This run uses the IHP SG13G2 PDK with a modified .lib file. The gates' delay, capacitance and power values were changed, so the results differ from those of the original IHP SG13G2. The other PDK files (.lef, .gds, wire RC) are unchanged.

## config.mk

```make
export PLATFORM = ihp-sg13g2
export DESIGN_NAME = print_console
export DESIGN_NICKNAME = d
export VERILOG_FILES = /design/src/rtl/print_console_pkg.sv /design/src/rtl/uart_tx.sv /design/src/rtl/print_console.sv
export SDC_FILE = /design/constraint.sdc
export NUM_CORES = 1
export LEC_CHECK = 0
export BUFFER_PORTS_ARGS = -buffer_cell sg13g2_buf_2
export CORE_MARGIN = 18
export CORE_UTILIZATION = 38
export CTS_CLUSTER_SIZE = 7
export DETAILED_ROUTE_END_ITERATION = 10
export HOLD_SLACK_MARGIN = 0.02
export LIB_FILES = /design/modified/sg13g2_stdcell_typ_1p20V_25C.lib
export SLEW_MARGIN = 20
export SYNTH_ARGS = -nofsm -noshare
export SYNTH_HDL_FRONTEND = slang
export SYNTH_SLANG_ARGS = --single-unit
```

## constraint.sdc

```tcl
create_clock -name clk -period 2 [get_ports clk]
set_input_delay 0.4 -clock clk [delete_from_list [all_inputs] [get_ports clk]]
set_output_delay 0.4 -clock clk [all_outputs]
set_load 0.005 [all_outputs]
```

## src/rtl/print_console_pkg.sv

```systemverilog
// print_console_pkg
// Shared constants and state types for the print console: ASCII codes used
// by the hex formatter, the formatter and UART transmitter state enums, and
// a nibble-to-ASCII helper.
package print_console_pkg;

    localparam logic [7:0] ASCII_0     = 8'h30;
    localparam logic [7:0] ASCII_A_OFS = 8'h37;  // 'A' - 10
    localparam logic [7:0] ASCII_LF    = 8'h0A;

    typedef enum logic {
        FMT_IDLE,
        FMT_SEND
    } fmt_state_t;

    typedef enum logic [1:0] {
        TX_IDLE,
        TX_START,
        TX_DATA,
        TX_STOP
    } tx_state_t;

    // Uppercase hex digit for one nibble.
    function automatic logic [7:0] hex_ascii(input logic [3:0] n);
        if (n <= 4'd9) return ASCII_0 + {4'h0, n};
        else           return ASCII_A_OFS + {4'h0, n};
    endfunction

endpackage

```

## src/rtl/uart_tx.sv

```systemverilog
// uart_tx
// 8N1 UART transmitter. One byte is taken per valid/ready handshake, which
// can only complete in IDLE; the frame is start bit, 8 data bits LSB first,
// stop bit, each CLKS_PER_BIT cycles long.
// Handshake: a byte transfers on a rising edge where valid && ready; the
// sender keeps data stable while valid is high and ready is low.
// Ports:
//   clk, rst (async active-low)
//   data[7:0], valid  - byte offered by the formatter
//   ready             - high in IDLE only
//   txd               - serial line, idle high, registered
module uart_tx
    import print_console_pkg::*;
#(
    parameter int CLKS_PER_BIT = 16
) (
    input  logic       clk,
    input  logic       rst,
    input  logic [7:0] data,
    input  logic       valid,
    output logic       ready,
    output logic       txd
);

    localparam int CW = (CLKS_PER_BIT > 1) ? $clog2(CLKS_PER_BIT) : 1;

    tx_state_t     state, state_nxt;
    logic [CW-1:0] cnt, cnt_nxt;
    logic [2:0]    bit_idx, bit_nxt;
    logic [7:0]    shreg, sh_nxt;
    logic          txd_nxt;
    logic          last_tick;

    assign last_tick = (cnt == CW'(CLKS_PER_BIT - 1));

    always_ff @(posedge clk or negedge rst) begin
        if (!rst) begin
            state   <= TX_IDLE;
            cnt     <= '0;
            bit_idx <= '0;
            shreg   <= '0;
            txd     <= 1'b1;
        end else begin
            state   <= state_nxt;
            cnt     <= cnt_nxt;
            bit_idx <= bit_nxt;
            shreg   <= sh_nxt;
            txd     <= txd_nxt;
        end
    end

    // txd is computed one cycle ahead so the line comes straight off a flop.
    always_comb begin
        state_nxt = state;
        cnt_nxt   = cnt;
        bit_nxt   = bit_idx;
        sh_nxt    = shreg;
        txd_nxt   = txd;
        ready     = (state == TX_IDLE);
        case (state)
            TX_IDLE: begin
                if (valid) begin
                    state_nxt = TX_START;
                    sh_nxt    = data;
                    cnt_nxt   = '0;
                    txd_nxt   = 1'b0;
                end
            end
            TX_START: begin
                if (last_tick) begin
                    state_nxt = TX_DATA;
                    cnt_nxt   = '0;
                    bit_nxt   = '0;
                    txd_nxt   = shreg[0];
                end else begin
                    cnt_nxt = cnt + CW'(1);
                end
            end
            TX_DATA: begin
                if (last_tick) begin
                    cnt_nxt = '0;
                    if (bit_idx == 3'd7) begin
                        state_nxt = TX_STOP;
                        txd_nxt   = 1'b1;
                    end else begin
                        bit_nxt = bit_idx + 3'd1;
                        sh_nxt  = {1'b0, shreg[7:1]};
                        txd_nxt = shreg[1];
                    end
                end else begin
                    cnt_nxt = cnt + CW'(1);
                end
            end
            TX_STOP: begin
                if (last_tick) begin
                    state_nxt = TX_IDLE;
                    cnt_nxt   = '0;
                end else begin
                    cnt_nxt = cnt + CW'(1);
                end
            end
            default: state_nxt = TX_IDLE;
        endcase
    end

endmodule

```

## src/rtl/print_console.sv

```systemverilog
// print_console
// Print peripheral for the 16-bit computer. Each toDisplay value is queued
// in a FIFO, formatted as four uppercase hex digits plus LF and sent on an
// 8N1 UART. The computer cannot stall, so values arriving at a full FIFO are
// dropped and flagged.
// Ports:
//   clk, rst (async active-low)
//   toDisplay, display[15:0] - print strobe and value
//   finish                   - program exit; later prints are ignored
//   txd                      - UART line
//   busy                     - FIFO, formatter or transmitter has work
//   done                     - sticky: finished and fully drained
//   overflow                 - sticky: a value was dropped
//   level                    - FIFO occupancy
module print_console
    import print_console_pkg::*;
#(
    parameter int DEPTH        = 8,
    parameter int CLKS_PER_BIT = 16
) (
    input  logic                     clk,
    input  logic                     rst,
    input  logic                     toDisplay,
    input  logic [15:0]              display,
    input  logic                     finish,
    output logic                     txd,
    output logic                     busy,
    output logic                     done,
    output logic                     overflow,
    output logic [$clog2(DEPTH):0]   level
);

    localparam int AW = $clog2(DEPTH);

    // ---------------- FIFO ----------------
    // Pointers carry one extra wrap bit so full and empty are distinguishable.
    logic [AW:0] wr_ptr, rd_ptr;
    logic [15:0] mem [DEPTH];
    logic        empty, full, pop, offer, push, drop;
    logic        fin_q;

    fmt_state_t  fmt_state, fmt_nxt;
    logic [2:0]  idx, idx_nxt;
    logic [15:0] word;
    logic [7:0]  char;
    logic        tx_ready;

    assign empty = (wr_ptr == rd_ptr);
    assign full  = (wr_ptr[AW] != rd_ptr[AW]) && (wr_ptr[AW-1:0] == rd_ptr[AW-1:0]);
    assign pop   = (fmt_state == FMT_IDLE) && !empty;
    assign offer = toDisplay && !fin_q;
    // A pop in the same cycle frees a slot, so a full FIFO can still accept.
    assign push  = offer && (!full || pop);
    assign drop  = offer && full && !pop;
    assign level = wr_ptr - rd_ptr;

    always_ff @(posedge clk) begin
        if (push) mem[wr_ptr[AW-1:0]] <= display;
    end

    always_ff @(posedge clk or negedge rst) begin
        if (!rst) begin
            wr_ptr   <= '0;
            rd_ptr   <= '0;
            word     <= '0;
            overflow <= 1'b0;
            fin_q    <= 1'b0;
            done     <= 1'b0;
        end else begin
            if (push) wr_ptr <= wr_ptr + 1'b1;
            if (pop) begin
                rd_ptr <= rd_ptr + 1'b1;
                word   <= mem[rd_ptr[AW-1:0]];
            end
            if (drop)   overflow <= 1'b1;
            if (finish) fin_q    <= 1'b1;
            // The raw finish input is included so an already-drained block
            // reports done on the very next cycle.
            if ((fin_q || finish) && empty && (fmt_state == FMT_IDLE) && tx_ready)
                done <= 1'b1;
        end
    end

    // ---------------- Formatter ----------------
    always_ff @(posedge clk or negedge rst) begin
        if (!rst) begin
            fmt_state <= FMT_IDLE;
            idx       <= '0;
        end else begin
            fmt_state <= fmt_nxt;
            idx       <= idx_nxt;
        end
    end

    always_comb begin
        fmt_nxt = fmt_state;
        idx_nxt = idx;
        case (fmt_state)
            FMT_IDLE: begin
                if (!empty) begin
                    fmt_nxt = FMT_SEND;
                    idx_nxt = '0;
                end
            end
            FMT_SEND: begin
                if (tx_ready) begin
                    if (idx == 3'd4) fmt_nxt = FMT_IDLE;
                    else             idx_nxt = idx + 3'd1;
                end
            end
            default: fmt_nxt = FMT_IDLE;
        endcase
    end

    always_comb begin
        char = ASCII_LF;
        case (idx)
            3'd0:    char = hex_ascii(word[15:12]);
            3'd1:    char = hex_ascii(word[11:8]);
            3'd2:    char = hex_ascii(word[7:4]);
            3'd3:    char = hex_ascii(word[3:0]);
            default: char = ASCII_LF;
        endcase
    end

    uart_tx #(
        .CLKS_PER_BIT(CLKS_PER_BIT)
    ) u_tx (
        .clk   (clk),
        .rst   (rst),
        .data  (char),
        .valid (fmt_state == FMT_SEND),
        .ready (tx_ready),
        .txd   (txd)
    );

    assign busy = !empty || (fmt_state != FMT_IDLE) || !tx_ready;

endmodule

```

## ihp-sg13g2_excerpts/config.mk

```make
# Some lines of ihp-sg13g2/config.mk
# The design's config.mk overrides what is set with ?=.
export DONT_USE_CELLS += \
sg13g2_lgcp_1 \
sg13g2_sighold \
sg13g2_slgcp_1 \
sg13g2_dfrbp_2
export IO_PLACER_V ?= Metal2
export IO_PLACER_H ?= Metal3
export CORE_MARGIN ?= 17.5
export PLACE_DENSITY ?= 0.65
export MIN_ROUTING_LAYER    ?= Metal2
export MAX_ROUTING_LAYER    ?= Metal5
```

## ihp-sg13g2_excerpts/tech.lef

```lef
# Some lines of ihp-sg13g2/lef/sg13g2_tech.lef
LAYER Metal1
  TYPE ROUTING ;
  DIRECTION HORIZONTAL ;
  PITCH 0.42 ;
  WIDTH 0.16 ;
END Metal1
LAYER Metal2
  TYPE ROUTING ;
  DIRECTION VERTICAL ;
  PITCH 0.48 ;
  WIDTH 0.20 ;
END Metal2
LAYER Metal3
  TYPE ROUTING ;
  DIRECTION HORIZONTAL ;
  PITCH 0.42 ;
  WIDTH 0.20 ;
END Metal3
LAYER Metal4
  TYPE ROUTING ;
  DIRECTION VERTICAL ;
  PITCH 0.48 ;
  WIDTH 0.20 ;
END Metal4
LAYER Metal5
  TYPE ROUTING ;
  DIRECTION HORIZONTAL ;
  PITCH 0.42 ;
  WIDTH 0.20 ;
END Metal5
# Some lines of ihp-sg13g2/lef/sg13g2_stdcell.lef
SITE CoreSite
  CLASS CORE ;
  SIZE 0.48 BY 3.78 ;
END CoreSite
```

## ihp-sg13g2_excerpts/setRC.tcl

```tcl
# Some lines of ihp-sg13g2/setRC.tcl
# kohm/um and pF/um, for estimates until the routed wires are extracted.
set_layer_rc -layer Metal2 -resistance 2.53519E-03 -capacitance 1.69121E-04
set_layer_rc -layer Metal3 -resistance 1.54329E-03 -capacitance 1.82832E-04
set_layer_rc -layer Metal4 -resistance 6.31424E-04 -capacitance 1.66454E-04
set_layer_rc -layer Metal5 -resistance 6.84051E-04 -capacitance 8.57431E-05
set_wire_rc -signal -resistance 2.07259E-03 -capacitance 1.73072E-04
set_wire_rc -clock -resistance 2.48603E-03 -capacitance 1.44812E-04
```

## ihp-sg13g2_excerpts/modified/cells.lib

```liberty
/* modified .lib: these are not the original PDK's values */
/* An excerpt, not the whole library; the values are the modified ones that the flow read. It holds,
   for a selection of cell families, the type with the most instances after synthesis of the first
   run. Some cells of the worst setup path after synthesis of the first run are included. Delay
   tables are given for some arcs of that path, cut to the rows and columns near its slews and
   loads. Of an arc's conditions, only those that set its delay on the path are kept. Further tables
   are examples, with their first few index points only. Everything else is left out. */
/* /design/modified/sg13g2_stdcell_typ_1p20V_25C.lib (modified) */
library (sg13g2_stdcell_typ_1p20V_25C) {
  delay_model : table_lookup;
  capacitive_load_unit (1,pf);
  leakage_power_unit : "1pW";
  time_unit : "1ns";
  voltage_unit : "1V";
  nom_voltage : 1.2;
  power_lut_template (POWER_7x7ds1) {
    variable_1 : input_transition_time;
    variable_2 : total_output_net_capacitance;
  }
  lu_table_template (TIMING_DELAY_7x7ds1) {
    variable_1 : input_net_transition;
    variable_2 : total_output_net_capacitance;
  }
  power_lut_template (passive_POWER_7x1ds1) {
    variable_1 : input_transition_time;
  }
  cell (sg13g2_a21oi_1) {
    area : 9.072;
    cell_leakage_power : 163.702;
    pin (Y) {
      direction : "output";
      function : "!((A1*A2)+B1)";
      max_capacitance : 0.3;
      timing () {
        related_pin : "A1";
        timing_sense : negative_unate;
        timing_type : combinational;
        cell_fall (TIMING_DELAY_7x7ds1) {
          index_1 ("0.0186, 0.0966, 0.174");
          index_2 ("0.001, 0.0234");
          values ( \
            "0.0229026, 0.0778807", \
            "0.0398069, 0.102246", \
            "0.0503825, 0.123677" \
          );
        }
      }
      internal_power () {
        related_pin : "B1";
        rise_power (POWER_7x7ds1) {
          index_1 ("0.0186, 0.0966");
          index_2 ("0.001, 0.0234, 0.039");
          values ( \
            "0.00187406, 0.00224798, 0.00221348", \
            "0.00182439, 0.00204001, 0.00208015" \
          );
        }
      }
    }
    pin (A1) {
      direction : "input";
      capacitance : 0.00310434;
    }
    pin (A2) {
      direction : "input";
      capacitance : 0.00314097;
    }
    pin (B1) {
      direction : "input";
      capacitance : 0.00296464;
    }
  }
  cell (sg13g2_and2_1) {
    area : 9.072;
    cell_leakage_power : 112.84;
    pin (X) {
      direction : "output";
      function : "(A*B)";
      max_capacitance : 0.3;
      timing () {
        related_pin : "A";
        timing_sense : positive_unate;
        timing_type : combinational;
        cell_rise (TIMING_DELAY_7x7ds1) {
          index_1 ("0.0186, 0.0966");
          index_2 ("0.001, 0.0234, 0.039");
          values ( \
            "0.0384525, 0.0783476, 0.103695", \
            "0.0571226, 0.0975821, 0.122886" \
          );
        }
      }
    }
    pin (A) {
      direction : "input";
      capacitance : 0.00213575;
    }
    pin (B) {
      direction : "input";
      capacitance : 0.00213034;
    }
  }
  cell (sg13g2_buf_1) {
    area : 7.2576;
    cell_leakage_power : 78.3251;
    pin (X) {
      direction : "output";
      function : "A";
      max_capacitance : 0.3;
    }
    pin (A) {
      direction : "input";
      capacitance : 0.00172018;
    }
  }
  cell (sg13g2_buf_2) {
    area : 9.072;
    pin (X) {
      direction : "output";
      function : "A";
      max_capacitance : 0.6;
      timing () {
        related_pin : "A";
        timing_sense : positive_unate;
        timing_type : combinational;
        cell_rise (TIMING_DELAY_7x7ds1) {
          index_1 ("0.0186, 0.0966");
          index_2 ("0.0468, 0.078");
          values ( \
            "0.0694111, 0.0934819", \
            "0.0905977, 0.114642" \
          );
        }
      }
    }
    pin (A) {
      direction : "input";
      capacitance : 0.00199064;
    }
  }
  cell (sg13g2_dfrbpq_1) {
    area : 48.9888;
    cell_leakage_power : 428.833;
    pin (Q) {
      direction : "output";
      function : "IQ";
      max_capacitance : 0.3;
      timing () {
        related_pin : "CLK";
        timing_sense : non_unate;
        timing_type : rising_edge;
        cell_rise (TIMING_DELAY_7x7ds1) {
          index_1 ("0.0186, 0.0966");
          index_2 ("0.001, 0.0234, 0.039");
          values ( \
            "0.10004, 0.141796, 0.169518", \
            "0.124085, 0.166209, 0.194006" \
          );
        }
      }
    }
    pin (CLK) {
      direction : "input";
      capacitance : 0.00216035;
      internal_power () {
        rise_power (passive_POWER_7x1ds1) {
          index_1 ("0.0186, 0.0966");
          values ( \
            "0.013919, 0.0134322" \
          );
        }
      }
    }
    pin (D) {
      direction : "input";
      capacitance : 0.0011073;
    }
    pin (RESET_B) {
      direction : "input";
      capacitance : 0.00396759;
    }
    ff (IQ,IQN) {
      clear : "RESET_B'";
      clocked_on : "CLK";
      next_state : "D";
    }
  }
  cell (sg13g2_inv_1) {
    area : 5.4432;
    cell_leakage_power : 50.4026;
    pin (Y) {
      direction : "output";
      function : "!(A)";
      max_capacitance : 0.3;
      timing () {
        related_pin : "A";
        timing_sense : negative_unate;
        timing_type : combinational;
        cell_rise (TIMING_DELAY_7x7ds1) {
          index_1 ("0.0186, 0.0966");
          index_2 ("0.001, 0.0234");
          values ( \
            "0.0117219, 0.0483912", \
            "0.022705, 0.072606" \
          );
        }
      }
    }
    pin (A) {
      direction : "input";
      capacitance : 0.00229396;
    }
  }
  cell (sg13g2_mux2_1) {
    area : 18.144;
    cell_leakage_power : 295.607;
    pin (X) {
      direction : "output";
      function : "(!S*A0)+(S*A1)";
      max_capacitance : 0.3;
      timing () {
        related_pin : "A0";
        timing_sense : positive_unate;
        timing_type : combinational;
        cell_rise (TIMING_DELAY_7x7ds1) {
          index_1 ("0.0186, 0.0966");
          index_2 ("0.001, 0.0234");
          values ( \
            "0.0800954, 0.151691", \
            "0.1161, 0.188033" \
          );
        }
      }
      internal_power () {
        related_pin : "S";
        rise_power (POWER_7x7ds1) {
          index_1 ("0.0186, 0.0966, 0.174");
          index_2 ("0.001, 0.0234");
          values ( \
            "0.0108921, 0.0113488", \
            "0.0107825, 0.0112161", \
            "0.0107451, 0.0110937" \
          );
        }
      }
    }
    pin (A0) {
      direction : "input";
      capacitance : 0.0025303;
    }
    pin (A1) {
      direction : "input";
      capacitance : 0.002625;
    }
    pin (S) {
      direction : "input";
      capacitance : 0.00459578;
    }
  }
  cell (sg13g2_nand2_1) {
    area : 7.2576;
    cell_leakage_power : 99.9321;
    pin (Y) {
      direction : "output";
      function : "!(A*B)";
      max_capacitance : 0.3;
      timing () {
        related_pin : "A";
        timing_sense : negative_unate;
        timing_type : combinational;
        cell_rise (TIMING_DELAY_7x7ds1) {
          index_1 ("0.0186, 0.0966, 0.174");
          index_2 ("0.001, 0.0234, 0.039");
          values ( \
            "0.0188559, 0.072094, 0.10798", \
            "0.0362756, 0.107496, 0.144662", \
            "0.0449688, 0.135546, 0.17715" \
          );
        }
      }
    }
    pin (A) {
      direction : "input";
      capacitance : 0.00308795;
    }
    pin (B) {
      direction : "input";
      capacitance : 0.00318659;
    }
  }
  cell (sg13g2_nor2_1) {
    area : 7.2576;
    cell_leakage_power : 74.6312;
    pin (Y) {
      direction : "output";
      function : "!(A+B)";
      max_capacitance : 0.3;
      timing () {
        related_pin : "B";
        timing_sense : negative_unate;
        timing_type : combinational;
        cell_rise (TIMING_DELAY_7x7ds1) {
          index_1 ("0.0186, 0.0966");
          index_2 ("0.001, 0.0234, 0.039");
          values ( \
            "0.0343804, 0.162847, 0.250238", \
            "0.0565688, 0.197092, 0.28458" \
          );
        }
      }
    }
    pin (A) {
      direction : "input";
      capacitance : 0.00264539;
    }
    pin (B) {
      direction : "input";
      capacitance : 0.00253958;
    }
  }
  cell (sg13g2_nor2b_1) {
    area : 9.072;
    pin (Y) {
      direction : "output";
      function : "!(A+!B_N)";
      max_capacitance : 0.3;
      timing () {
        related_pin : "B_N";
        timing_sense : positive_unate;
        timing_type : combinational;
        cell_rise (TIMING_DELAY_7x7ds1) {
          index_1 ("0.0186, 0.0966");
          index_2 ("0.001, 0.0234");
          values ( \
            "0.0697339, 0.197103", \
            "0.102266, 0.229875" \
          );
        }
      }
    }
    pin (A) {
      direction : "input";
      capacitance : 0.00254343;
    }
    pin (B_N) {
      direction : "input";
      capacitance : 0.00197136;
    }
  }
  cell (sg13g2_o21ai_1) {
    area : 9.072;
    cell_leakage_power : 153.234;
    pin (Y) {
      direction : "output";
      function : "!((A1+A2)*B1)";
      max_capacitance : 0.3;
      timing () {
        related_pin : "A2";
        timing_sense : negative_unate;
        timing_type : combinational;
        cell_fall (TIMING_DELAY_7x7ds1) {
          index_1 ("0.0186, 0.0966");
          index_2 ("0.001, 0.0234");
          values ( \
            "0.0322444, 0.109612", \
            "0.0513038, 0.138368" \
          );
        }
      }
    }
    pin (A1) {
      direction : "input";
      capacitance : 0.00266352;
    }
    pin (A2) {
      direction : "input";
      capacitance : 0.00263907;
    }
    pin (B1) {
      direction : "input";
      capacitance : 0.00253561;
    }
  }
  cell (sg13g2_or2_1) {
    area : 9.072;
    cell_leakage_power : 129.831;
    pin (X) {
      direction : "output";
      function : "(A+B)";
      max_capacitance : 0.3;
      timing () {
        related_pin : "A";
        timing_sense : positive_unate;
        timing_type : combinational;
        cell_rise (TIMING_DELAY_7x7ds1) {
          index_1 ("0.0186, 0.0966");
          index_2 ("0.001, 0.0234");
          values ( \
            "0.05073, 0.110107", \
            "0.0841774, 0.144025" \
          );
        }
      }
    }
    pin (A) {
      direction : "input";
      capacitance : 0.00202437;
    }
    pin (B) {
      direction : "input";
      capacitance : 0.00188364;
    }
  }
  cell (sg13g2_tiehi) {
    area : 7.2576;
    cell_leakage_power : 84.7765;
    pin (L_HI) {
      direction : "output";
      function : "1";
    }
  }
  cell (sg13g2_xnor2_1) {
    area : 14.5152;
    cell_leakage_power : 149.971;
    pin (Y) {
      direction : "output";
      function : "!(A^B)";
      max_capacitance : 0.3;
      timing () {
        related_pin : "B";
        timing_sense : positive_unate;
        timing_type : combinational;
        when : "A";
        cell_fall (TIMING_DELAY_7x7ds1) {
          index_1 ("0.0186, 0.0966");
          index_2 ("0.001, 0.0234, 0.039");
          values ( \
            "0.0539549, 0.122393, 0.170109", \
            "0.0779685, 0.148216, 0.196097" \
          );
        }
      }
    }
    pin (A) {
      direction : "input";
      capacitance : 0.00528448;
    }
    pin (B) {
      direction : "input";
      capacitance : 0.00478301;
    }
  }
}
```

The following results are with the modified .lib, not the original.
# Word level (Yosys, flattened, before mapping)
# Memory sizes are Yosys's and may differ from the RTL's. A register that Yosys moved wholly into a read port is not among the register bits.
# Index checks and enable logic that the tools add are counted.
[word_totals] word_cells=120 regBits=33 mem_count=1 ramBits=128 inputBits=20 output_inout_bits=8
[classes] order_cmp=4 n_addsub=14 n_reduce_logical=30 eq_ne=21 bitwise=1 muxes=37
[mem_list] name="mem" depth=8 word_bits=16 rd=1 rd_clocked_by_memory_dff=1 write_ports=1 line_no="print_console.sv:38" rtl="logic [15:0] mem [DEPTH];"
[op_table] operator="$add 6x4->7 const A" n=8
[op_table] operator="$pmux 8 s4" n=1
[op_table] operator="$mux 7" n=4
[op_table] operator="$mux 8" n=3
[op_table] operator="$mux 3" n=6
[op_table] operator="$le 4x4->1 const B" n=4
[op_table] operator="$pmux 8 s2" n=1
[op_table] operator="$add 4x1->4 const B" n=3
[op_table] operator="$pmux 3 s2" n=2
[op_table] operator="$reduce_and 4->1" n=3
[op_table] operator="$mux 2" n=5
[op_table] operator="$ne 2x1->1 const B" n=5
[op_table] operator="$logic_and 1x1->1" n=9
[op_table] operator="$mux 1" n=9
[op_table] operator="$mux 4" n=2
[op_table] operator="$ne 2x2->1 const B" n=4
[op_table] operator="$pmux 2 s4" n=1
[op_table] operator="$pmux 4 s2" n=1
[op_table] operator="$add 3x1->3 const B" n=2
[op_table] operator="$eq 3x2->1 const B" n=2
[op_table] operator="$eq 3x3->1 const B" n=2
[op_table] operator="$logic_not 1->1" n=6
[op_table] operator="$reduce_and 5->1" n=1
[op_table] operator="$eq 2x2->1 const B" n=2
[op_table] operator="17 further kinds" n=21

# Logic depth before layout (Yosys ltp)
# Gate-level depths: netlist of the first run.
[depth] word_depth=7 mapped_depth=8 depth_no_buf=5

# Cells and area by module
# Synthesis of the first run repeated with hierarchy kept, for this count alone.
[hier_totals] cells_unflattened=692 area_unflattened_um2=15875.5
[by_module_without_submodules] mod="print_console" area_per_inst_um2=14041.5 cells_per_inst=582 instances=1 seq_area_each_um2=7789.2
[by_module_without_submodules] mod="uart_tx" area_per_inst_um2=1834.0 cells_per_inst=110 instances=1 seq_area_each_um2=881.8

# Worst setup path before layout of the first run
# OpenSTA, ideal clock, no wires.
[synth_timing] kind="register -> output" start="reg rd_ptr[0]" end="out level[3]" path_buffers=1 required_ns=1.600 t_arrival_ns=0.578 setup_slack_ns=1.022 stages_incl_launch_ff=7 path_cell_list="dfrbpq_1 > buf_2 > nor2b_1 > a21oi_1 > nor2_1 > o21ai_1 > xnor2_1"
[synth_via] elab_chain_cells=1
[synth_rtl] item="from (decl)" line_no="print_console.sv:37" rtl="logic [AW:0] wr_ptr, rd_ptr;"
[synth_rtl] item="from (signal assigned)" line_no="print_console.sv:72" rtl="rd_ptr <= rd_ptr + 1'b1;"
[synth_rtl] item="$sub 4x4->4" line_no="print_console.sv:55" rtl="assign level = wr_ptr - rd_ptr;"
[synth_rtl] item="to (decl)" line_no="print_console.sv:30" rtl="output logic [$clog2(DEPTH):0] level"
# Every way passes these cells.

# Worst setup path in the final report of the first run
[layout_timing] start="reg rd_ptr[2]" end="mem mem[7][15]"
[layout_via] elab_chain_cells=7 elab_cells_between_ends=10 classes_between="eq/ne (2); mux (2); reduce/logical (6)"
[layout_rtl] item="$eq 4x4->1 or $eq 3x3->1 (tied branches)" line_no="print_console.sv:48, print_console.sv:49"
[layout_rtl] item="$logic_not 1->1 or $logic_and 1x1->1 (tied branches)" line_no="print_console.sv:50, print_console.sv:49"
[layout_rtl] item="$logic_and 1x1->1 or $logic_not 1->1 (tied branches)" line_no="print_console.sv:50, print_console.sv:53"
[layout_rtl] item="$logic_or 1x1->1 *" line_no="print_console.sv:53" rtl="assign push = offer && (!full || pop);"
[layout_rtl] item="$logic_and 1x1->1 *" line_no="print_console.sv:53"
[layout_rtl] item="$mux 1 *" line_no="print_console.sv:58" rtl="if (push) mem[wr_ptr[AW-1:0]] <= display;"
[layout_rtl] item="$mux 1 (implied by the code) *" line_no="print_console.sv:58"
[layout_rtl] item="to (decl)" line_no="print_console.sv:38"
# Every way passes the cells marked *; elsewhere a longest branch is shown, timed or not.

# Cells and area after synthesis of the first run, for the excerpt's cell types
[synth_cell_usage] cell="dfrbpq_1" n=176 total_area_um2=8622.0
[synth_cell_usage] cell="mux2_1" n=132 total_area_um2=2395.0
[synth_cell_usage] cell="buf_1" n=42 total_area_um2=304.8
[synth_cell_usage] cell="a21oi_1" n=37 total_area_um2=335.7
[synth_cell_usage] cell="nor2_1" n=33 total_area_um2=239.5
[synth_cell_usage] cell="nor2b_1" n=28 total_area_um2=254.0
[synth_cell_usage] cell="o21ai_1" n=28 total_area_um2=254.0
[synth_cell_usage] cell="nand2_1" n=21 total_area_um2=152.4
[synth_cell_usage] cell="xnor2_1" n=11 total_area_um2=159.7
[synth_cell_usage] cell="buf_2" n=11 total_area_um2=99.8
[synth_cell_usage] cell="inv_1" n=11 total_area_um2=59.9
[synth_cell_usage] cell="and2_1" n=4 total_area_um2=36.3
[synth_cell_usage] cell="or2_1" n=3 total_area_um2=27.2
[synth_cell_usage] cell="tiehi" n=1 total_area_um2=7.3
[synth_cell_usage] cell="other types (21)" n=127 total_area_um2=2521.9
[synth_cell_usage] cell="all cells" n=665 total_area_um2=15469.5

# Cell delays on the worst setup path before layout of the first run
# OpenSTA, ideal clock, no wires.
[synth_path_start] kind="register -> output" launch_clock_arrival_ns=0.0000
[synth_path_arcs] cell="dfrbpq_1" arc="CLK to Q" edge_in_out="rise to rise" input_slew_ns=0.0000 fanout=2 load_cap_pF=0.0069 cell_delay_ns=0.1053
[synth_path_arcs] cell="buf_2" arc="A to X" edge_in_out="rise to rise" input_slew_ns=0.0255 fanout=10 load_cap_pF=0.0687 cell_delay_ns=0.0882
[synth_path_arcs] cell="nor2b_1" arc="B_N to Y" edge_in_out="rise to rise" input_slew_ns=0.0816 fanout=2 load_cap_pF=0.0085 cell_delay_ns=0.1389
[synth_path_arcs] cell="a21oi_1" arc="A1 to Y" edge_in_out="rise to fall" input_slew_ns=0.0862 fanout=3 load_cap_pF=0.0108 cell_delay_ns=0.0644
[synth_path_arcs] cell="nor2_1" arc="B to Y" edge_in_out="fall to rise" input_slew_ns=0.0522 fanout=1 load_cap_pF=0.0028 cell_delay_ns=0.0546
[synth_path_arcs] cell="o21ai_1" arc="A2 to Y" edge_in_out="rise to fall" input_slew_ns=0.0470 fanout=1 load_cap_pF=0.0048 cell_delay_ns=0.0528
[synth_path_arcs] cell="xnor2_1" arc="B to Y" edge_in_out="fall to fall" input_slew_ns=0.0427 fanout=1 load_cap_pF=0.0050 cell_delay_ns=0.0737
[synth_capture] t_arrival_ns=0.5779 required_ns=1.6000 setup_slack_ns=1.0221

The following results are with the modified .lib, not the original.
==> results of run 1 <==
per-stage QoR:
stage	setup WS, ns	std cells	area, um2
after floorplan	1.02	792	16400
after global placement	0.667	804	16300
after detailed placement	0.646	804	16300
after CTS	0.712	869	17900
after global routing	0.611	869	17900
final	0.727	869	17900
final cells by class:
type	count	area, um2
inverter	11	59.9
clock inverter	16	87.1
tie	128	929
multi-input combinational	409	6070
fill	2304	22400
timing repair buffer	80	630
sequential	176	8620
clock buffer	49	1500
registers in the layout, summed over array words and instances (netlist names):
signal,flops
mem,128
u_tx.bit_idx,3
fmt_state,1
idx,3
word,16
wr_ptr,4
u_tx.txd,1
u_tx.shreg,7
done,1
overflow,1
u_tx.state,2
rd_ptr,4
fin_q,1
u_tx.cnt,4
cell usage in the layout (no fill, tap or decap), types with 4 or more instances in the layout:
cell,count
nand2b_1,12
buf_2,27
buf_8,33
a21oi_1,37
a221oi_1,6
buf_16,16
mux2_1,132
a21o_1,5
xnor2_1,11
nor2b_1,28
inv_1,27
xor2_1,11
dfrbpq_1,176
buf_1,53
o21ai_1,28
mux4_1,34
nand2_1,21
tiehi,128
nand3b_1,5
nor3_1,5
nand4_1,6
nand3_1,10
and2_1,4
nor2_1,33
kinds of logic after synthesis:
group / count (synthesis) / share of synthesized area
buf+inv: 79 / 0.0496
simple gates: 141 / 0.0825
other cells: 1 / 0.000469
xor+xnor: 22 / 0.0206
mux: 166 / 0.239
flops: 176 / 0.557
compound gates: 80 / 0.0509
report_power, final:
| part | total (W) | switching, W | internal [W] |
|---|---|---|---|
| registers | 0.00609 | 0.0000202 | 0.00607 |
| clock network | 0.00352 | 0.000957 | 0.00256 |
| logic | 0.000200 | 0.000104 | 0.0000962 |
per-layer routing:
layer,track usage,share of wire,up-vias
Metal5,0,0,-
Metal3,0.0965,0.46,37
Metal1,-,-,2787
Metal4,0,0.0061,0
Metal2,0.134,0.53,2309
how the worst min path moves through the flow:
stage                     cells after the start                          end  slack (ns)                   startpoint
after floorplan                               2  u_tx.bit_idx[1]$_DFFE_PN0P_        0.17  u_tx.bit_idx[1]$_DFFE_PN0P_
after global placement                        2  u_tx.bit_idx[1]$_DFFE_PN0P_        0.18  u_tx.bit_idx[1]$_DFFE_PN0P_
after detailed placement                      1        rd_ptr[3]$_DFFE_PN0P_        0.18        rd_ptr[3]$_DFFE_PN0P_
after CTS                                     1        rd_ptr[3]$_DFFE_PN0P_        0.18        rd_ptr[3]$_DFFE_PN0P_
after global routing                          1        wr_ptr[3]$_DFFE_PN0P_        0.19        wr_ptr[3]$_DFFE_PN0P_
final                                         1        rd_ptr[3]$_DFFE_PN0P_        0.18        rd_ptr[3]$_DFFE_PN0P_
worst reg2reg max path: stages (launching register included):
cell and delay (ns):
dfrbpq_1 0.19, xor2_1 0.17, nor3_2 0.07, a21oi_2 0.07, buf_1 0.08, nand4_1 0.30, buf_1 0.16, mux2_1 0.17
==> qor.yml, run 1 <==
status: "complete, but fails checks"
failed_checks: "max-fanout violations"
final_nets: 875
slowest_stage: "nand4_1"
track_usage: 0.0566
io_buffers: 27
areaGrowthSynthToFinish_pct: 15.7
vias: 5133
yosysUniqueCellTypes: 35
post_cts.repair.setup_buffers: 0
fin_hold_ws_ns: 0.179
post_cts_resized: 0
grt_setup_unrepaired: "false"
final-max-slew-violation-count: 0
critPathLaunchType: "flop"
cp_cell_sequence: "xor2_1 > nor3_2 > a21oi_2 > buf_1 > nand4_1 > buf_1 > mux2_1"
reg2reg_from: "rd_ptr[2]$_DFFE_PN0P_"
synth.top_cells.by_area: "dfrbpq_1, mux2_1, mux4_1"
relSlewSlack: 0.871
path_max_fanout: 8
reg2reg_depth: 7
grt_remaining_overflow: 0
tap_cells: 0
grt_max_degree: 17
wl_metal4_um: 144
synth_top_area_share: 0.557
finClkSkew_ns: 0.00320
drv_fanout: 1
start_util: 0.384
p_leak_nw: 2090
dr.first_iter.drc_count: 186
min_period_ns: 1.27
path_depth: 7
drcViolationCount: 0
hold_buffers: 0
rows: 53
first_pass_iters: 4
clk_latency_ns: 0.17
critical-path-top-delay-family: "simple AND/OR/NAND/NOR gates"
startpoint: "rd_ptr[2]$_DFFE_PN0P_"
critical_path.endpoint: "mem[7][15]$_DFFE_PP_"
ant_nets: 0
power.density_nw_per_um2: 548
p_total_w: 0.00980
critPathBufInv: 2
cp.required_ns: 2.09
cts_made_buffers: 49
ctsHtreeMaxLevel: 5
fin_setup_tns_ns: 0
ir_drop_v: 0.00547
syn_inst: 665
synth_flop_cell: "dfrbpq_1"
r2r-end: "mem[7][15]$_DFFE_PP_"
fin_crit_sh: 0.637
path_clk_slew_ns: 0.01
wl_metal3_um: 11000
die_h_um: 238
crit_arrival_ns: 1.36
cts_buffer_depth: 3
root_buffer: "buf_8"
final_util: 0.444
clock_sinks: 176
via_per_inst: 5.91
synth_common_cells: "dfrbpq_1, mux2_1, buf_1, a21oi_1, mux4_1"
synth.avg_cell_area_um2: 23.3
io_pins: 28
wl_per_cell_um: 27.3
final_layout_size_suffix_gt1_frac: 0.0967
wirelength_um: 23700
reg2reg_slack_ns: 0.73
antenna_found_initial: 0
gp_congestion: 0.460
die_width_um: 238
grt_pass1_vias: 5664
hold_viol_final: 0
die_area_um2: 56500
critical_path.most_common_cell: "buf_1"
worst_pin_slew_ns: 0.322
ys_seq_area_frac: 0.557
setup_viol: 0
antenna_cells: 0
crit_path_end_kind: "flop"
hold_path_class: "flop to flop"
fp.coreArea_um2: 40300
wl_metal2_um: 12600
dp_hpwl_um: 17100
synthesis.area_um2: 15500
yosysTopAreaCell: "dfrbpq_1"
maxCapViolations: 0
crit_type: "flop to flop"
ys_seq_elements: 176
max_stage_delay_ns: 0.30
tritoncts: "done"
yosysWarnings: 1
grt_first_pass_wirelength_um: 37800
max_freq_ghz: 0.786
synth_most_common_cell: "dfrbpq_1"
Power figures use the tool's default switching activity.
==> inputs of run 2 (changes only) <==
- clock period: 2 -> 1.3 ns (I/O delays scaled with it)
The following results are with the modified .lib, not the original.
==> run 2 against run 1 <==
Net effect:
- the flow still finishes with violations (max-fanout violations)
- register-to-register slack got worse by 0.60 ns
- cell area increased by 0.50%
- clock power rose by 53%
- die area unchanged
- sequential power up 54%
- combinational power grew 57%
- clock skew up 0.00064 ns
- largest cell class unchanged
==> qor.yml, run 2 (synthesized netlist as in run 1, its figures left out) <==
root_buffer: "buf_8"  # unchanged
clock_sinks: 176  # unchanged
antenna_cells: 0  # unchanged
clk_latency_ns: 0.17  # about the same
layout_common_cells: "dfrbpq_1, mux2_1, tiehi"  # unchanged
finClkSkew_ns: 0.00383  # was 0.00320 ns
tap_cells: 0  # unchanged
setup_viol: 0  # unchanged
fin_setup_tns_ns: 0  # unchanged
fp.coreArea_um2: 40300  # unchanged
grt_remaining_overflow: 0  # unchanged
slowest_stage: "nand4_1"  # unchanged
p_leak_nw: 2080  # was 2090 nW
swShare: 0.110  # about the same
grt_util_metal4: 0  # unchanged
via_per_inst: 5.92  # was 5.91
relSlewSlack: 0.838  # was 0.871
reg2reg_slack_ns: 0.12  # was 0.73 ns
antenna_found_initial: 0  # unchanged
tritoncts: "done"  # unchanged
wl_metal2_um: 12400  # was 12600 um
power_frac_comb: 0.021  # was 0.020
reg2reg_depth: 6  # was 7
start_util: 0.384  # unchanged
r2r-end: "mem[3][7]$_DFFE_PP_"  # was mem[7][15]$_DFFE_PP_
min_delay_path_depth: 1  # unchanged
min_period_ns: 1.18  # was 1.27 ns
worst_pin_slew_ns: 0.406  # was 0.322 ns
max_freq_ghz: 0.850  # was 0.786 GHz
n_fill_cell: 2309  # was 2304
final_layout_size_suffix_gt1_frac: 0.106  # was 0.0967
wl_per_cell_um: 27.2  # was 27.3 um
grt_max_degree: 17  # unchanged
areaGrowthSynthToFinish_pct: 16.3  # was 15.7%
track_usage: 0.0571  # was 0.0566
hold_path_class: "flop to flop"  # unchanged
grt_first_pass_wirelength_um: 37900  # was 37800 um
ant_nets: 0  # unchanged
max_stage_delay_ns: 0.35  # was 0.30 ns
path_clk_slew_ns: 0.01  # about the same
path_max_fanout: 7  # was 8
vias: 5201  # was 5133
cts_made_buffers: 49  # unchanged
critical-path-top-delay-family: "simple AND/OR/NAND/NOR gates"  # unchanged
p_int_w: 0.0134  # was 0.00872 W
multi_input_area_um2: 6070  # unchanged
seqCellArea_um2: 8620  # unchanged
drv_fanout: 1  # unchanged
die_area_um2: 56500  # unchanged
final_nets: 885  # was 875
grt_busiest_layer: "Metal2"  # unchanged
failed_checks: "max-fanout violations"  # unchanged
maxCapViolations: 0  # unchanged
wl_metal4_um: 154  # was 144 um
grt_setup_unrepaired: "false"  # unchanged
mostFrequentLayoutCell: "dfrbpq_1"  # unchanged
power.density_nw_per_um2: 838  # was 548 nW/um2
path_depth: 6  # was 7
wirelength_um: 23900  # was 23700 um
post_cts.repair.setup_buffers: 0  # unchanged
final-max-slew-violation-count: 0  # unchanged
rows: 53  # unchanged
crit_type: "flop to flop"  # unchanged
drcViolationCount: 0  # unchanged
grt_pass1_vias: 5759  # was 5664
fin_crit_sh: 0.905  # was 0.637
ctsHtreeMaxLevel: 5  # unchanged
use_metal2: 0.134  # about the same
io_pins: 28  # unchanged
cts_buffer_depth: 3  # unchanged
ir_drop_v: 0.0126  # was 0.00547 V
dp_hpwl_um: 17400  # was 17100 um
min_to: "rd_ptr[3]$_DFFE_PN0P_"  # unchanged
crit_arrival_ns: 1.27  # was 1.36 ns
io_buffers: 27  # unchanged
reg2reg_from: "rd_ptr[1]$_DFFE_PN0P_"  # was rd_ptr[2]$_DFFE_PN0P_
wl_metal3_um: 11400  # was 11000 um
status: "complete, but fails checks"  # unchanged
die_h_um: 238  # unchanged
cp_cell_sequence: "xor2_1 > nor3_2 > a21oi_2 > nand4_1 > buf_2 > mux2_1"  # was xor2_1 > nor3_2 > a21oi_2 > buf_1 > nand4_1 > buf_1 > mux2_1
critPathBufInv: 1  # was 2
hold_start: "rd_ptr[3]$_DFFE_PN0P_"  # unchanged
die_width_um: 238  # unchanged
gp_congestion: 0.459  # was 0.460
seq_power_share: 0.621  # about the same
first_pass_iters: 4  # unchanged
critPathLaunchType: "flop"  # unchanged
dr.first_iter.drc_count: 216  # was 186
power.switching_w: 0.00166  # was 0.00108 W
p_total_w: 0.0151  # was 0.00980 W
metal3_usage: 0.0978  # was 0.0965
largest_reg_flops: 128  # unchanged
hold_buffers: 0  # unchanged
post_cts_resized: 0  # unchanged
crit_path_end_kind: "flop"  # unchanged
cp.required_ns: 1.39  # was 2.09 ns
hold_viol_final: 0  # unchanged
clkPwrFrac: 0.358  # was 0.359
[run 2: stage by stage]
| stage | setup WS, ns | hold WS (ns) | util | instances | area (um2) |
|---|---|---|---|---|---|
| finish | 0.123 | 0.182 | 0.447 | 879 | 18000 |
| global route | 0.0168 | 0.189 | 0.447 | 879 | 18000 |
| CTS | 0.0960 | 0.184 | 0.447 | 879 | 18000 |
| detailed placement | 0.0869 | 0.182 | 0.407 | 814 | 16400 |
| global placement | 0.111 | 0.176 | 0.407 | 814 | 16400 |
| floorplan | 0.451 | 0.167 | - | 792 | 16400 |
[run 2: worst reg2reg max path, delay by kind of cell, from the launching register on]
| kind | cells | stage delay (ns) |
|---|---|---|
| AOI/OAI and AO/OA | 1 | 0.08 |
| buffers and inverters | 1 | 0.14 |
| muxes | 1 | 0.15 |
| xor gates and xnor gates | 1 | 0.15 |
| and+or+nand+nor | 2 | 0.43 |
| DFF | 1 | 0.15 |
[run 2: per-layer routing]
metal,vias up,share of wire
Metal1,2815,-
Metal2,2354,0.52
Metal3,32,0.48
Metal4,0,0.0064
Metal5,-,0
[run 2: worst max-delay path by stage]
stage / slack, ns / startpoint / endpoint
after floorplan: 0.45 / wr_ptr[0]$_DFFE_PN0P_ / mem[4][10]$_DFFE_PP_
after global placement: 0.11 / wr_ptr[2]$_DFFE_PN0P_ / mem[3][14]$_DFFE_PP_
after detailed placement: 0.09 / rd_ptr[1]$_DFFE_PN0P_ / mem[3][7]$_DFFE_PP_
after CTS: 0.1 / rd_ptr[1]$_DFFE_PN0P_ / mem[3][7]$_DFFE_PP_
after global routing: 0.02 / rd_ptr[1]$_DFFE_PN0P_ / mem[3][14]$_DFFE_PP_
final: 0.12 / rd_ptr[1]$_DFFE_PN0P_ / mem[3][7]$_DFFE_PP_
[run 2: power by group through the flow]
| stage | Combinational (W) | Sequential [W] | Clock [W] |
|---|---|---|---|
| floorplan | 0.000227 | 0.00939 | 0 |
| global placement | 0.000308 | 0.00940 | 0 |
| detailed placement | 0.000311 | 0.00940 | 0 |
| CTS | 0.000312 | 0.00936 | 0.00546 |
| global route | 0.000352 | 0.00936 | 0.00571 |
| finish | 0.000314 | 0.00936 | 0.00540 |
[run 2: final cells by class]
| type | instances | area share |
|---|---|---|
| timing repair buffer | 90 | 0.0399 |
| tie | 128 | 0.0516 |
| sequential | 176 | 0.479 |
| inverter | 11 | 0.00333 |
| multi-input combinational | 409 | 0.338 |
| clock buffer | 49 | 0.0836 |
| clock inverter | 16 | 0.00484 |
==> inputs of run 3 (changes only) <==
- MAX_ROUTING_LAYER: not set -> Metal4
- clock period: 1.3 -> 1.49 ns (I/O delays scaled with it)
The following results are with the modified .lib, not the original.
==> run 3 against run 2 <==
Net effect:
- the flow still finishes with violations (max-fanout violations)
- largest power group unchanged
- cell count is the same
- critical path type unchanged
- setup slack better by 0.20 ns
- critical endpoint is now mem[3][15]$_DFFE_PP_
- register-to-register slack gained 0.20 ns
- sequential share of layout area about the same
- clock power shrank 12%
- sequential power fell by 13%
- via count grew 1.5%
- combinational power down 12%
- flip-flop and latch count unchanged
- wire length increased by 3.8%
- first-iteration DRC count fell by 15%
==> qor.yml, run 3 (synthesized netlist as in run 1, its figures left out) <==
tap_cells: 0  # unchanged
use_metal2: 0.141  # was 0.134
path_clk_slew_ns: 0.02  # was 0.01 ns
wl_metal4_um: 118  # was 154 um
maxCapViolations: 0  # unchanged
hold_viol_final: 0  # unchanged
first_pass_iters: 4  # unchanged
final-max-slew-violation-count: 0  # unchanged
antenna_found_initial: 0  # unchanged
min_delay_path_depth: 1  # unchanged
relSlewSlack: 0.880  # was 0.838
stdcell_count: 879  # unchanged
reg2reg_slack_ns: 0.32  # was 0.12 ns
grt_busiest_layer: "Metal2"  # unchanged
power_frac_comb: 0.021  # about the same
p_int_w: 0.0117  # was 0.0134 W
status: "complete, but fails checks"  # unchanged
seq_power_share: 0.620  # was 0.621
failed_checks: "max-fanout violations"  # unchanged
power.switching_w: 0.00147  # was 0.00166 W
fin_area_um2: 18000  # about the same
setup_viol: 0  # unchanged
vias: 5279  # was 5201
antenna_cells: 0  # unchanged
power.density_nw_per_um2: 733  # was 838 nW/um2
crit_path_end_kind: "flop"  # unchanged
areaGrowthSynthToFinish_pct: 16.2  # was 16.3%
fin_crit_sh: 0.784  # was 0.905
grt_pass1_vias: 5850  # was 5759
io_buffers: 27  # unchanged
place_ws_ns: 0.343  # was 0.0869 ns
finClkSkew_ns: 0.00589  # was 0.00383 ns
die_area_um2: 56500  # unchanged
swShare: 0.112  # was 0.110
hold_start: "overflow$_DFFE_PN0P_"  # was rd_ptr[3]$_DFFE_PN0P_
clock_sinks: 176  # unchanged
post_cts.repair.setup_buffers: 0  # unchanged
crit_arrival_ns: 1.26  # was 1.27 ns
clkPwrFrac: 0.359  # was 0.358
gp_congestion: 0.566  # was 0.459
critical-path-top-delay-family: "simple AND/OR/NAND/NOR gates"  # unchanged
ctsHtreeMaxLevel: 5  # unchanged
grt_setup_unrepaired: "false"  # unchanged
p_leak_nw: 2090  # was 2080 nW
dpl-instance-area_um2: 16400  # about the same
ant_nets: 0  # unchanged
path_max_fanout: 8  # was 7
hold_path_class: "flop to flop"  # unchanged
max_freq_ghz: 0.856  # was 0.850 GHz
min_period_ns: 1.17  # was 1.18 ns
crit_type: "flop to flop"  # unchanged
layout_common_cells: "dfrbpq_1, mux2_1, tiehi"  # unchanged
cp_cell_sequence: "xor2_1 > nor3_2 > a21oi_2 > buf_1 > nand4_1 > buf_1 > mux2_1"  # was xor2_1 > nor3_2 > a21oi_2 > nand4_1 > buf_2 > mux2_1
reg2reg_from: "wr_ptr[2]$_DFFE_PN0P_"  # was rd_ptr[1]$_DFFE_PN0P_
cts_buffer_depth: 3  # unchanged
wl_metal2_um: 13000  # was 12400 um
critical_path.most_common_cell: "buf_1"
grt_remaining_overflow: 0  # unchanged
grt_first_pass_wirelength_um: 39700  # was 37900 um
dr.first_iter.drc_count: 184  # was 216
place_inst: 814  # unchanged
finalWorstSetupSlack_ns: 0.321  # was 0.123 ns
r2r-end: "mem[3][15]$_DFFE_PP_"  # was mem[3][7]$_DFFE_PP_
mostFrequentLayoutCell: "dfrbpq_1"  # unchanged
critPathLaunchType: "flop"  # unchanged
clk_latency_ns: 0.17  # about the same
fp.coreArea_um2: 40300  # unchanged
io_pins: 28  # unchanged
wl_per_cell_um: 28.2  # was 27.2 um
cts_made_buffers: 49  # unchanged
track_usage: 0.0826  # was 0.0571
wl_metal3_um: 11700  # was 11400 um
reg2reg_depth: 7  # was 6
final_nets: 885  # unchanged
hold_buffers: 0  # unchanged
final_layout_size_suffix_gt1_frac: 0.0978  # was 0.106
start_util: 0.384  # unchanged
via_per_inst: 6.01  # was 5.92
ir_drop_v: 0.0118  # was 0.0126 V
grt_max_degree: 17  # unchanged
post_cts_resized: 0  # unchanged
grt_util_metal4: 0  # unchanged
fin_setup_tns_ns: 0  # unchanged
root_buffer: "buf_8"  # unchanged
max_stage_delay_ns: 0.20  # was 0.35 ns
metal3_usage: 0.102  # was 0.0978
tritoncts: "done"  # unchanged
slowest_stage: "nand4_1"  # unchanged
min_to: "overflow$_DFFE_PN0P_"  # was rd_ptr[3]$_DFFE_PN0P_
die_width_um: 238  # unchanged
critPathBufInv: 2  # was 1
rows: 53  # unchanged
drcViolationCount: 0  # unchanged
die_h_um: 238  # unchanged
wirelength_um: 24800  # was 23900 um
cp.required_ns: 1.58  # was 1.39 ns
largest_reg_flops: 128  # unchanged
worst_pin_slew_ns: 0.301  # was 0.406 ns
dp_hpwl_um: 18100  # was 17400 um
drv_fanout: 1  # unchanged
-- run 3: cell types whose count changed in the layout (fill, tap and decap cells not counted) --
cell / previous run / this run
buf_1: 54 / 61
buf_2: 36 / 29
-- run 3: how the worst max path moves through the flow --
| stage | from | to | slack, ns | cells past startpoint |
|---|---|---|---|---|
| floorplan | rd_ptr[0]$_DFFE_PN0P_ | level[3] | 0.61 | 6 |
| global placement | rd_ptr[0]$_DFFE_PN0P_ | word[12]$_DFFE_PN0P_ | 0.36 | 7 |
| detailed placement | rd_ptr[0]$_DFFE_PN0P_ | word[12]$_DFFE_PN0P_ | 0.34 | 7 |
| CTS | rd_ptr[0]$_DFFE_PN0P_ | level[3] | 0.33 | 6 |
| global route | wr_ptr[1]$_DFFE_PN0P_ | mem[3][15]$_DFFE_PP_ | 0.22 | 7 |
| finish | wr_ptr[2]$_DFFE_PN0P_ | mem[3][15]$_DFFE_PP_ | 0.32 | 7 |
-- run 3: through the flow --
step / util / hold WS (ns) / total power [W]
finish: 0.446 / 0.183 / 0.0132
detailed placement: 0.407 / 0.181 / 0.00847
floorplan: - / 0.167 / 0.00839
global placement: 0.407 / 0.174 / 0.00847
global route: 0.446 / 0.192 / 0.0135
CTS: 0.446 / 0.184 / 0.0132
-- run 3: final cells by class --
class,count,area (um2)
Clock inverter,16,87.1
Clock buffer,49,1500
Tie cell,128,929
Inverter,11,59.9
Sequential cell,176,8620
Multi-Input combinational cell,409,6070
Timing Repair Buffer,90,706
Fill cell,2277,22300
-- run 3: layer usage --
metal	vias up	part of all wire
Metal1	2827	-
Metal2	2424	0.52
Metal3	28	0.47
Metal4	0	0.0048
Metal5	-	0
-- run 3: power by group through the flow --
stage,logic [W],clock network [W],registers (W)
after floorplan,0.000198,0,0.00819
after detailed placement,0.000271,0,0.00820
after global placement,0.000267,0,0.00820
final,0.000276,0.00474,0.00817
after global routing,0.000307,0.00498,0.00817
after CTS,0.000274,0.00478,0.00817
-- run 3: worst register-to-register path, stage delays in order (launching register included) --
cell      delay [ns]
dfrbpq_1        0.17
xor2_1          0.17
nor3_2          0.08
a21oi_2         0.05
buf_1           0.09
nand4_1         0.20
buf_1           0.15
mux2_1          0.18
